$ cat config.mk
export PLATFORM = ihp-sg13g2
export DESIGN_NAME = vga_timing_gen_flat
export DESIGN_NICKNAME = d
export VERILOG_FILES = /design/src/rtl/vga_timing_if.sv /design/src/rtl/vga_timing_gen.sv /design/src/flat_wrapper.sv
export SDC_FILE = /design/constraint.sdc
export NUM_CORES = 1
export LEC_CHECK = 0
export BUFFER_PORTS_ARGS = -buffer_cell sg13g2_buf_2
export CAP_MARGIN = 20
export CORE_MARGIN = 24
export CORE_UTILIZATION = 59
export CTS_CLUSTER_SIZE = 4
export DETAILED_ROUTE_END_ITERATION = 12
export PLACE_DENSITY = 0.91
export SLEW_MARGIN = 20
export SYNTH_ARGS = -nofsm -noshare
export SYNTH_HDL_FRONTEND = slang
export SYNTH_SLANG_ARGS = --single-unit
$ cat constraint.sdc
create_clock -name vga_clk -period 3 [get_ports vga_clk]
set_input_delay 0.3 -clock vga_clk [delete_from_list [all_inputs] [get_ports vga_clk]]
set_output_delay 0.3 -clock vga_clk [all_outputs]
set_load 0.03 [all_outputs]
$ cat src/rtl/vga_timing_if.sv
// Raster timing bundle from vga_timing_gen to the sprite/background drawers.
// Optional frame counter signal present only when VGA_TIMING_FRAME_COUNT_EN is defined.
interface vga_timing_if;
  logic [9:0]  DrawX;
  logic [9:0]  DrawY;
  logic        blank;
  logic        hs;
  logic        vs;
  logic        frame_start;
  logic        line_start;
`ifdef VGA_TIMING_FRAME_COUNT_EN
  logic [15:0] frame_cnt;
`endif

  modport master (
    output DrawX,
    output DrawY,
    output blank,
    output hs,
    output vs,
    output frame_start,
    output line_start
`ifdef VGA_TIMING_FRAME_COUNT_EN
    ,
    output frame_cnt
`endif
  );

  modport slave (
    input DrawX,
    input DrawY,
    input blank,
    input hs,
    input vs,
    input frame_start,
    input line_start
`ifdef VGA_TIMING_FRAME_COUNT_EN
    ,
    input frame_cnt
`endif
  );
endinterface

$ cat src/rtl/vga_timing_gen.sv
// 640x480@60 VGA raster timing: pixel/line counters, blank, start pulses, delayed syncs.
// Optional: define VGA_TIMING_FRAME_COUNT_EN to add the 16-bit frame_cnt output.
module vga_timing_gen #(
  parameter int unsigned H_VISIBLE  = 640,
  parameter int unsigned H_FP       = 16,
  parameter int unsigned H_SYNC     = 96,
  parameter int unsigned H_BP       = 48,
  parameter int unsigned V_VISIBLE  = 480,
  parameter int unsigned V_FP       = 10,
  parameter int unsigned V_SYNC     = 2,
  parameter int unsigned V_BP       = 33,
  parameter int unsigned SYNC_DELAY = 2
) (
  input  logic         vga_clk,
  input  logic         reset_n,
  vga_timing_if.master vga
);

  localparam int unsigned H_TOTAL = H_VISIBLE + H_FP + H_SYNC + H_BP;
  localparam int unsigned V_TOTAL = V_VISIBLE + V_FP + V_SYNC + V_BP;

  localparam logic [9:0] H_LAST     = 10'(H_TOTAL - 1);
  localparam logic [9:0] V_LAST     = 10'(V_TOTAL - 1);
  localparam logic [9:0] H_VIS      = 10'(H_VISIBLE);
  localparam logic [9:0] V_VIS      = 10'(V_VISIBLE);
  localparam logic [9:0] H_SYNC_BEG = 10'(H_VISIBLE + H_FP);
  localparam logic [9:0] H_SYNC_END = 10'(H_VISIBLE + H_FP + H_SYNC);
  localparam logic [9:0] V_SYNC_BEG = 10'(V_VISIBLE + V_FP);
  localparam logic [9:0] V_SYNC_END = 10'(V_VISIBLE + V_FP + V_SYNC);

  if (SYNC_DELAY > 4) begin : g_bad_delay
    $error("vga_timing_gen: SYNC_DELAY must be 0..4");
  end
  if (H_TOTAL > 1024 || V_TOTAL > 1024) begin : g_bad_total
    $error("vga_timing_gen: counters are 10 bits wide");
  end

  logic [9:0] hc_q, hc_d;
  logic [9:0] vc_q, vc_d;
  logic       blank_q, blank_d;
  logic       line_start_q, line_start_d;
  logic       frame_start_q, frame_start_d;
  logic       hs_int_q, hs_int_d;
  logic       vs_int_q, vs_int_d;

  // Qualifiers decode the next-state counters so they land in the same cycle as DrawX/DrawY.
  always_comb begin
    hc_d = hc_q + 10'd1;
    vc_d = vc_q;
    if (hc_q == H_LAST) begin
      hc_d = '0;
      vc_d = (vc_q == V_LAST) ? '0 : vc_q + 10'd1;
    end
    blank_d       = (hc_d < H_VIS) && (vc_d < V_VIS);
    hs_int_d      = !((hc_d >= H_SYNC_BEG) && (hc_d < H_SYNC_END));
    vs_int_d      = !((vc_d >= V_SYNC_BEG) && (vc_d < V_SYNC_END));
    line_start_d  = (hc_d == '0);
    frame_start_d = (hc_d == '0) && (vc_d == '0);
  end

  always_ff @(posedge vga_clk or negedge reset_n) begin
    if (!reset_n) begin
      hc_q          <= '0;
      vc_q          <= '0;
      blank_q       <= 1'b0;
      line_start_q  <= 1'b0;
      frame_start_q <= 1'b0;
      hs_int_q      <= 1'b1;
      vs_int_q      <= 1'b1;
    end else begin
      hc_q          <= hc_d;
      vc_q          <= vc_d;
      blank_q       <= blank_d;
      line_start_q  <= line_start_d;
      frame_start_q <= frame_start_d;
      hs_int_q      <= hs_int_d;
      vs_int_q      <= vs_int_d;
    end
  end

  // Sync delay matches the drawers' ROM-read plus colour-register latency.
  if (SYNC_DELAY == 0) begin : g_no_delay
    assign vga.hs = hs_int_q;
    assign vga.vs = vs_int_q;
  end else begin : g_delay
    logic [1:0] sync_sr_q [SYNC_DELAY];

    always_ff @(posedge vga_clk or negedge reset_n) begin
      if (!reset_n) begin
        for (int unsigned k = 0; k < SYNC_DELAY; k++) begin
          sync_sr_q[k] <= '1;
        end
      end else begin
        sync_sr_q[0] <= {hs_int_q, vs_int_q};
        for (int unsigned k = 1; k < SYNC_DELAY; k++) begin
          sync_sr_q[k] <= sync_sr_q[k-1];
        end
      end
    end

    assign vga.hs = sync_sr_q[SYNC_DELAY-1][1];
    assign vga.vs = sync_sr_q[SYNC_DELAY-1][0];
  end

`ifdef VGA_TIMING_FRAME_COUNT_EN
  logic [15:0] frame_cnt_q;

  always_ff @(posedge vga_clk or negedge reset_n) begin
    if (!reset_n) begin
      frame_cnt_q <= '0;
    end else if (frame_start_d) begin
      frame_cnt_q <= frame_cnt_q + 16'd1;
    end
  end

  assign vga.frame_cnt = frame_cnt_q;
`endif

  assign vga.DrawX       = hc_q;
  assign vga.DrawY       = vc_q;
  assign vga.blank       = blank_q;
  assign vga.line_start  = line_start_q;
  assign vga.frame_start = frame_start_q;

endmodule
$ cat src/flat_wrapper.sv
// flat-port wrapper written by rule: the top's interface ports become plain ports
module vga_timing_gen_flat 
#(
  parameter int unsigned H_VISIBLE  = 640,
  parameter int unsigned H_FP       = 16,
  parameter int unsigned H_SYNC     = 96,
  parameter int unsigned H_BP       = 48,
  parameter int unsigned V_VISIBLE  = 480,
  parameter int unsigned V_FP       = 10,
  parameter int unsigned V_SYNC     = 2,
  parameter int unsigned V_BP       = 33,
  parameter int unsigned SYNC_DELAY = 2
)
  (vga_clk, reset_n, vga_DrawX, vga_DrawY, vga_blank, vga_hs, vga_vs, vga_frame_start, vga_line_start);
  vga_timing_if vga_i ();
  input  logic vga_clk;
  input  logic reset_n;
  output wire logic [$bits(vga_i.DrawX)-1:0] vga_DrawX;
  output wire logic [$bits(vga_i.DrawY)-1:0] vga_DrawY;
  output wire logic [$bits(vga_i.blank)-1:0] vga_blank;
  output wire logic [$bits(vga_i.hs)-1:0] vga_hs;
  output wire logic [$bits(vga_i.vs)-1:0] vga_vs;
  output wire logic [$bits(vga_i.frame_start)-1:0] vga_frame_start;
  output wire logic [$bits(vga_i.line_start)-1:0] vga_line_start;
  assign vga_DrawX = vga_i.DrawX;
  assign vga_DrawY = vga_i.DrawY;
  assign vga_blank = vga_i.blank;
  assign vga_hs = vga_i.hs;
  assign vga_vs = vga_i.vs;
  assign vga_frame_start = vga_i.frame_start;
  assign vga_line_start = vga_i.line_start;
  vga_timing_gen #(.H_VISIBLE(H_VISIBLE), .H_FP(H_FP), .H_SYNC(H_SYNC), .H_BP(H_BP), .V_VISIBLE(V_VISIBLE), .V_FP(V_FP), .V_SYNC(V_SYNC), .V_BP(V_BP), .SYNC_DELAY(SYNC_DELAY)) u_core (.vga_clk(vga_clk), .reset_n(reset_n), .vga(vga_i));
endmodule
==> flow_summary.yaml, run 1 <==
setup_path:
  cp-start-kind: "flop"
  cp_slowest_cell: "nand4_1"
  rr_worst_depth: 7
  cp-end-kind: "flop"
  path_cells: "nand4_1 > nor4_2 > buf_1 > and2_1 > xnor2_1 > nand4_1 > nor4_1"
  critPathBufInv: 1
  critPathTopFamily: "simple AND/OR/NAND/NOR gates"
  r2r_slack_ns: 1.33
  r2r_start: "u_core.vga.DrawX[0]$_DFF_PN0_"
  r2r-end: "u_core.vs_int_q$_DFF_PN1_"
  path_common_cell: "nand4_1"
  cp.required_ns: 3.08
  cp_max_fo: 8
  worstSetupPathType: "flop to flop"
  cpPeakStageDelay_ns: 0.31
  worstPathArrival_ns: 1.76
sta:
  period_needed_ns: 1.67
  maxSlewHeadroom_pct: 88.5
  post-route-period-util_pct: 55.7
  fmax_mhz: 598
  slew_violations: 0
  setup_viol_count_final: 0
  setup_tns_ns: 0
  tightest_slew_ns: 0.288
  clock_skew_ns: 0.0120
  drv_fanout: 0
  hold_viol: 0
  rsz0062_at_grt: "false"
yosys:
  avgSynthCellArea_um2: 18.3
  syn_inst: 134
  synth_cell_types: 27
  synth_area_um2: 2450
  synth-main-ff-cell: "dfrbpq_1"
  syn_nets: 136
  ys_ff_latch: 29
  yosysWarningCount: 1
  yosysSeqAreaShare_pct: 58.0
routing:
  wl_um: 4180
  vias: 1067
  drc: 0
  avgViaCountPerCell: 6.06
  wl_per_cell_um: 23.7
  drt_iter0_drc: 115
  drtPass1Iterations: 4
  drt.antenna.violating_nets: 0
final_layout:
  n_antenna_cell: 0
  syn2layout_area_growth_pct: 14.8
  fin_nets: 177
  drive_gt1_share_pct: 21.0
grt:
  overflow: 0
  antenna_found_initial: 0
  grt_max_degree: 9
  grt_pass1_wl_um: 6810
  grt_use_total_pct: 4.96
  grt_pass1_vias: 1084
floorplanning:
  core_um2: 3890
  num_rows: 16
  io_pins: 27
  fp.dieH_um: 112
  die_width_um: 112
  tapCellCount: 0
  start_util_pct: 63.0
  die_area_um2: 12600
run_status:
  outcome: "complete, no violations"
placed_design:
  gp_congestion: 0.502
  dp_hpwl_um: 3270
  io_buffers: 26
power_and_ir_drop:
  power_w: 0.000665
  peakVddDrop_mv: 2.53
  p_leak_nw: 80.7
  p_per_area_nw_per_um2: 236
worst_hold_path:
  hold_class: "flop to flop"
  min_delay_path_depth: 0
  worstHoldStart: "u_core.g_delay.sync_sr_q[2]$_DFF_PN1_"
  min_to: "u_core.vga.vs$_DFF_PN1_"
cts:
  post-cts-setup-buffers: 0
  cts_tree: "done"
  hold_buffers: 0
  cts_max_level: 3
  numCtsBuffers: 9
  clkTransAtPathRegs_ns: 0.05
  cts.sinks: 29
  insertion_delay_ns: 0.23
  root_buffer: "buf_2"
  clockBufferDepth: 2
  cts_resized: 0
run:
  cap_violations: 0
==> power breakdown <==
part | switching (W) | internal, W | total, W
Clock | 0.0000843 | 0.0000616 | 0.000146
Combinational | 0.00000485 | 0.00000113 | 0.00000599
Sequential | 0 | 0.000513 | 0.000513
==> layout by cell type (no fill, tap or decap), drive strengths merged <==
| master | netlist | routed |
|---|---|---|
| a21o | 1 | 1 |
| a21oi | 9 | 9 |
| a221oi | 1 | 1 |
| and2 | 3 | 3 |
| and3 | 1 | 1 |
| and4 | 3 | 3 |
| buf | 3 | 42 |
| dfrbpq | 29 | 29 |
| inv | 10 | 13 |
| mux2 | 1 | 1 |
| nand2 | 11 | 11 |
| nand2b | 1 | 1 |
| nand3 | 7 | 7 |
| nand3b | 2 | 2 |
| nand4 | 3 | 3 |
| nor2 | 8 | 8 |
| nor2b | 2 | 2 |
| nor3 | 6 | 6 |
| nor4 | 5 | 5 |
| o21ai | 10 | 10 |
| or2 | 3 | 3 |
| or3 | 1 | 1 |
| or4 | 1 | 1 |
| xnor2 | 10 | 10 |
| xor2 | 3 | 3 |
==> registers in the layout, summed over array words and instances (netlist names) <==
name,flops
u_core.vga.DrawY,10
u_core.vga.line_start,1
u_core.vs_int_q,1
u_core.vga.blank,1
u_core.vga.DrawX,10
u_core.g_delay.sync_sr_q,2
u_core.vga.vs,1
u_core.vga.hs,1
u_core.hs_int_q,1
u_core.vga.frame_start,1
==> area by class of cell <==
type / count / area, µm²
Timing Repair Buffer: 33 / 287
Clock inverter: 3 / 16.3
Clock buffer: 9 / 81.6
Inverter: 10 / 54.4
Multi-Input combinational cell: 92 / 954
Sequential cell: 29 / 1420
Fill cell: 187 / 1080
==> metrics by stage <==
stage,util (%),std cells,hold slack [ns],area (µm²),worst slack (ns)
2_1_floorplan,-,134,0.184,2450,1.37
3_3_place_gp,69.8,164,0.185,2720,1.51
3_5_place_dp,69.8,164,0.187,2720,1.41
4_1_cts,72.3,176,0.199,2810,1.36
5_1_grt,72.3,176,0.206,2810,1.15
6_report,72.3,176,0.200,2810,1.33
==> logic make-up after synthesis <==
group | Yosys count | share of synthesized area, %
simple gates | 57 | 22.4
flops | 29 | 58.0
compound gates | 21 | 8.14
xor+xnor | 13 | 7.70
buf+inv | 13 | 3.11
mux | 1 | 0.740
==> synthesized netlist by cell type (2+ instances only) <==
cell	n	area share, %
nor2b_1	2	0.74
and2_1	3	1.1
nor4_1	4	1.8
nand3_1	7	2.6
xor2_1	3	1.8
nand4_1	3	1.3
nor2_1	7	2.1
dfrbpq_1	29	58
or2_1	3	1.1
inv_1	10	2.2
nor3_1	6	2.2
o21ai_1	10	3.7
nand3b_1	2	1.0
nand2_1	11	3.3
buf_1	3	0.89
and4_1	3	1.8
xnor2_1	10	5.9
a21oi_1	9	3.3
==> routing by layer <==
metal / track usage, % / wire, µm / vias to the layer above
Metal1: - / - / 566
Metal2: 13.5 / 2280 / 465
Metal3: 7.13 / 1680 / 36
Metal4: 0 / 214 / 0
Metal5: 0 / 0 / -
==> worst max-delay path by stage <==
stage	start	endpoint	cells after the start
after floorplan	u_core.vga.DrawX[0]$_DFF_PN0_	u_core.vga.frame_start$_DFF_PN0_	6
after global placement	u_core.vga.DrawX[0]$_DFF_PN0_	u_core.vga.frame_start$_DFF_PN0_	7
after detailed placement	u_core.vga.DrawX[0]$_DFF_PN0_	u_core.vs_int_q$_DFF_PN1_	7
after CTS	u_core.vga.DrawX[0]$_DFF_PN0_	u_core.vs_int_q$_DFF_PN1_	7
after global routing	u_core.vga.DrawX[0]$_DFF_PN0_	u_core.vs_int_q$_DFF_PN1_	7
final	u_core.vga.DrawX[0]$_DFF_PN0_	u_core.vs_int_q$_DFF_PN1_	7
Note: power is estimated with default switching activity, not from simulation.
==> inputs of run 2 (changes only) <==
- CORE_UTILIZATION: 59 -> 49
- PLACE_DENSITY: 0.91 -> 0.81
- clock period: 3 -> 1.5 ns (I/O delays scaled with it)
==> run 2 against run 1 <==
Effect of this change: fmax grew 22%; critical path depth grew 1; clock skew shrank 0.0044 ns; register-to-register slack lost 1.2 ns; hold slack lost 0.036 ns; power grew 120%; clock power grew to 3.1 times the previous value; largest cell class unchanged; count of clock-buffer cells in the layout grew 4; die area grew 11%.
==> flow_summary.yaml, run 2 (synthesis results as in run 1) <==
sta:
  clock_skew_ns: 0.00755
  hold_viol: 0
  period_needed_ns: 1.37
  tightest_slew_ns: 0.217
  slew_violations: 0
  maxSlewHeadroom_pct: 91.4
  setup_viol_count_final: 0
  drv_fanout: 0
  post-route-period-util_pct: 91.2
  fmax_mhz: 731
floorplanning:
  num_rows: 18
  start_util_pct: 51.1
  core_um2: 4800
  die_width_um: 119
  io_pins: 27
  die_area_um2: 14100
  tapCellCount: 0
  fp.dieH_um: 119
cts:
  hold_buffers: 0
  clkTransAtPathRegs_ns: 0.04
  cts_max_level: 3
  root_buffer: "buf_4"
  cts.sinks: 29
  numCtsBuffers: 9
  cts_tree: "done"
  insertion_delay_ns: 0.21
  clockBufferDepth: 2
setup_path:
  worstSetupPathType: "flop to flop"
  cp_slowest_cell: "dfrbpq_2"
  cp_max_fo: 8
  path_cells: "nand3b_1 > nor4_2 > nand3_1 > buf_1 > nor2_2 > buf_2 > nand3_1 > xnor2_1"
  critPathBufInv: 2
  critPathTopFamily: "simple AND/OR/NAND/NOR gates"
  r2r_start: "u_core.vga.DrawX[7]$_DFF_PN0_"
  path_common_cell: "nand3_1"
  cp-start-kind: "flop"
  cp-end-kind: "flop"
  cp.required_ns: 1.59
  cpPeakStageDelay_ns: 0.22
  worstPathArrival_ns: 1.46
  crit_path_start: "u_core.vga.DrawX[7]$_DFF_PN0_"
routing:
  drt.antenna.violating_nets: 0
  drc: 0
  drtPass1Iterations: 4
  wl_um: 4370
  wl_per_cell_um: 23.3
  avgViaCountPerCell: 6.09
  vias: 1139
  drt_iter0_drc: 142
placed_design:
  io_buffers: 26
  placed_area_um2: 2750
  dp_hpwl_um: 3360
  gp_congestion: 0.493
final_layout:
  n_antenna_cell: 0
  layout_common_cells: "28 x buf_2, 20 x dfrbpq_1, 16 x buf_1"
  final_cell_area_um2: 2970
  fin_nets: 184
  syn2layout_area_growth_pct: 21.3
  drive_gt1_share_pct: 26.2
  mostFrequentLayoutCell: "buf_2"
grt:
  grt_pass1_wl_um: 6960
  grt_use_total_pct: 4.52
  overflow: 0
  grt_max_degree: 9
  antenna_found_initial: 0
  grt_pass1_vias: 1087
power_and_ir_drop:
  p_leak_nw: 127
  peakVddDrop_mv: 3.33
  p_per_area_nw_per_um2: 503
  power_w: 0.00150
run_status:
  outcome: "complete, no violations"
worst_hold_path:
  hold_class: "input port to asynchronous set/reset pin"
run:
  cap_violations: 0
-- run 2: cell types whose count changed in the layout (fill, tap and decap cells not counted) --
cell and change:
buf_1 +9, buf_2 -7, buf_4 +9, dfrbpq_1 -9, dfrbpq_2 +9, nor4_1 -1
nor4_2 +1
-- run 2: metal layers --
metal	global-route usage [%]	wire length, µm	vias to the layer above
Metal1	-	-	589
Metal2	13.0	2490	510
Metal3	5.84	1650	40
Metal4	0.101	235	0
Metal5	0	0	-
-- run 2: cell type report --
class	instances	area, µm²
Clock buffer	13	160
Clock inverter	3	16.3
Fill cell	258	1830
Inverter	10	54.4
Multi-Input combinational cell	92	965
Sequential cell	29	1440
Timing Repair Buffer	40	341
-- run 2: stage by stage --
stage               setup TNS, ns  util (%)  setup slack (ns)  hold slack, ns  instances
floorplan                       0         -            0.0258           0.184        134
detailed placement              0      57.4            0.0702           0.188        167
global route              -0.0195      61.9           -0.0111           0.157        187
finish                          0      61.9             0.132           0.164        187
global placement                0      57.4             0.148           0.184        167
CTS                             0      61.0            0.0694           0.157        183
-- run 2: worst paths after layout --
| path | depth (start not counted) | slack (ns) | to |
|---|---|---|---|
| min in group vga_clk | 0 | 0.20 | u_core.g_delay.sync_sr_q[2]$_DFF_PN1_ |
| max reg2reg | 8 | 0.13 | u_core.vga.DrawY[8]$_DFF_PN0_ |
| max in group asynchronous | 2 | 1.05 | u_core.vga.DrawX[6]$_DFF_PN0_ |
| max | 8 | 0.13 | u_core.vga.DrawY[8]$_DFF_PN0_ |
| min reg2reg | 0 | 0.20 | u_core.g_delay.sync_sr_q[2]$_DFF_PN1_ |
| min | 1 | 0.16 | u_core.vga.DrawY[9]$_DFF_PN0_ |
-- run 2: timing repair --
action / 4_1_cts / 5_1_grt
resized for setup: 0 / 3
setup buffers: 0 / 4
endpoints found under the setup margin: 0 / 2
-- run 2: report_power, final --
part / internal (W) / switching (W)
Clock: 0.000255 / 0.000195
Combinational: 0.00000266 / 0.0000102
Sequential: 0.00103 / 0
Total: 0.00129 / 0.000205
==> inputs of run 3 (changes only) <==
- CORE_UTILIZATION: 49 -> 59
- PLACE_DENSITY: 0.81 -> 0.91
- clock period: 1.5 -> 1.7 ns (I/O delays scaled with it)
==> run 3 against run 2 <==
Effect of this change: critical path depth fell by 2; die area fell by 10%; sequential power fell by 12%; power fell by 21%; hold slack got worse by 0.026 ns; wire length fell by 0.25%; critical endpoint is now u_core.vga.frame_start$_DFF_PN0_; largest cell class unchanged.
==> flow_summary.yaml, run 3 (synthesis results as in run 1) <==
grt:
  grt_use_total_pct: 5.21
  grt_max_degree: 9
  grt_pass1_vias: 1119
  antenna_found_initial: 0
  overflow: 0
  grt_pass1_wl_um: 7100
setup_path:
  worstPathArrival_ns: 1.64
  r2r_start: "u_core.vga.DrawX[0]$_DFF_PN0_"
  worstSetupPathType: "flop to flop"
  rr_worst_depth: 6
  cp-start-kind: "flop"
  cp_max_fo: 7
  cp.required_ns: 1.78
  r2r_slack_ns: 0.14
  crit_path_start: "u_core.vga.DrawX[0]$_DFF_PN0_"
  r2r-end: "u_core.vga.frame_start$_DFF_PN0_"
  cp-end-kind: "flop"
floorplanning:
  die_area_um2: 12600
  fp.dieH_um: 112
  io_pins: 27
  die_width_um: 112
  tapCellCount: 0
  start_util_pct: 63.0
  core_um2: 3890
  num_rows: 16
final_layout:
  final_core_util_pct: 72.5
  mostFrequentLayoutCell: "buf_2"
  fin_nets: 178
  n_antenna_cell: 0
  drive_gt1_share_pct: 20.9
  layout_common_cells: "35 x buf_2, 29 x dfrbpq_1, 13 x inv_1"
  syn2layout_area_growth_pct: 15.1
power_and_ir_drop:
  p_leak_nw: 82.0
  p_per_area_nw_per_um2: 417
  peakVddDrop_mv: 3.04
routing:
  drt_iter0_drc: 61
  wl_per_cell_um: 24.6
  drc: 0
  drtPass1Iterations: 4
  drt.antenna.violating_nets: 0
  wl_um: 4350
  vias: 1121
  avgViaCountPerCell: 6.33
sta:
  drv_fanout: 0
  setup_viol_count_final: 0
  rsz0062_at_grt: "false"
  maxSlewHeadroom_pct: 89.7
  fmax_mhz: 643
  period_needed_ns: 1.56
  post-route-period-util_pct: 91.5
  setup_tns_ns: 0
  clock_skew_ns: 0.00832
  slew_violations: 0
  hold_viol: 0
  tightest_slew_ns: 0.259
cts:
  post-cts-setup-buffers: 0
  cts_tree: "done"
  hold_buffers: 0
  clockBufferDepth: 2
  cts.sinks: 29
  cts_max_level: 3
  clkTransAtPathRegs_ns: 0.05
  numCtsBuffers: 9
  insertion_delay_ns: 0.23
  cts_resized: 0
  root_buffer: "buf_2"
run:
  cap_violations: 0
placed_design:
  io_buffers: 26
  dp_hpwl_um: 3350
  gp_congestion: 0.498
worst_hold_path:
  hold_class: "input port to asynchronous set/reset pin"
run_status:
  outcome: "complete, no violations"
run 3: changes by cell type in the layout (fill, tap and decap cells not counted):
cell / previous run / this run
nor4_2: 2 / 1
buf_2: 28 / 35
nor4_1: 3 / 4
dfrbpq_2: 9 / 0
buf_4: 9 / 0
dfrbpq_1: 20 / 29
buf_1: 16 / 8
run 3: power breakdown:
part	internal [W]	switching, W
combinational	0.00000199	0.00000898
clock	0.000109	0.000152
sequential	0.000906	0
total	0.00102	0.000161
run 3: area by class of cell:
| type | instances | area, µm² |
|---|---|---|
| Sequential cell | 29 | 1420 |
| Fill cell | 174 | 1070 |
| Multi-Input combinational cell | 92 | 954 |
| Timing Repair Buffer | 34 | 294 |
| Clock buffer | 9 | 81.6 |
| Inverter | 10 | 54.4 |
| Clock inverter | 3 | 16.3 |
run 3: worst max path at each step:
stage,cells past startpoint,endpoint
2_1_floorplan,6,u_core.vga.frame_start$_DFF_PN0_
3_3_place_gp,7,u_core.vs_int_q$_DFF_PN1_
3_5_place_dp,6,u_core.vga.frame_start$_DFF_PN0_
4_1_cts,6,u_core.vga.frame_start$_DFF_PN0_
5_1_grt,6,u_core.vga.frame_start$_DFF_PN0_
6_report,6,u_core.vga.frame_start$_DFF_PN0_
run 3: per-stage QoR:
| stage | instance area [µm²] | hold slack, ns | power [W] | instances | worst slack [ns] |
|---|---|---|---|---|---|
| final | 2820 | 0.138 | 0.00118 | 177 | 0.145 |
| after global routing | 2820 | 0.119 | 0.00122 | 177 | 0.00651 |
| after CTS | 2820 | 0.135 | 0.00119 | 177 | 0.161 |
| after detailed placement | 2720 | 0.187 | 0.000930 | 165 | 0.179 |
| after global placement | 2720 | 0.185 | 0.000929 | 165 | 0.270 |
| after floorplan | 2450 | 0.184 | 0.000919 | 134 | 0.0714 |
run 3: routing by layer:
layer	GRT usage [%]	wire, µm	vias to the layer above
Metal3	7.77	1840	32
Metal2	13.8	2380	517
Metal4	0	122	2
Metal1	-	-	570
Metal5	0	8	-
run 3: critical path, cell delays in order, from the launching register on:
cell      delay, ns
dfrbpq_1       0.25
nand4_1        0.21
nor4_2         0.27
nand3_1        0.20
nor2_2         0.15
mux2_1         0.20
nor4_1         0.15
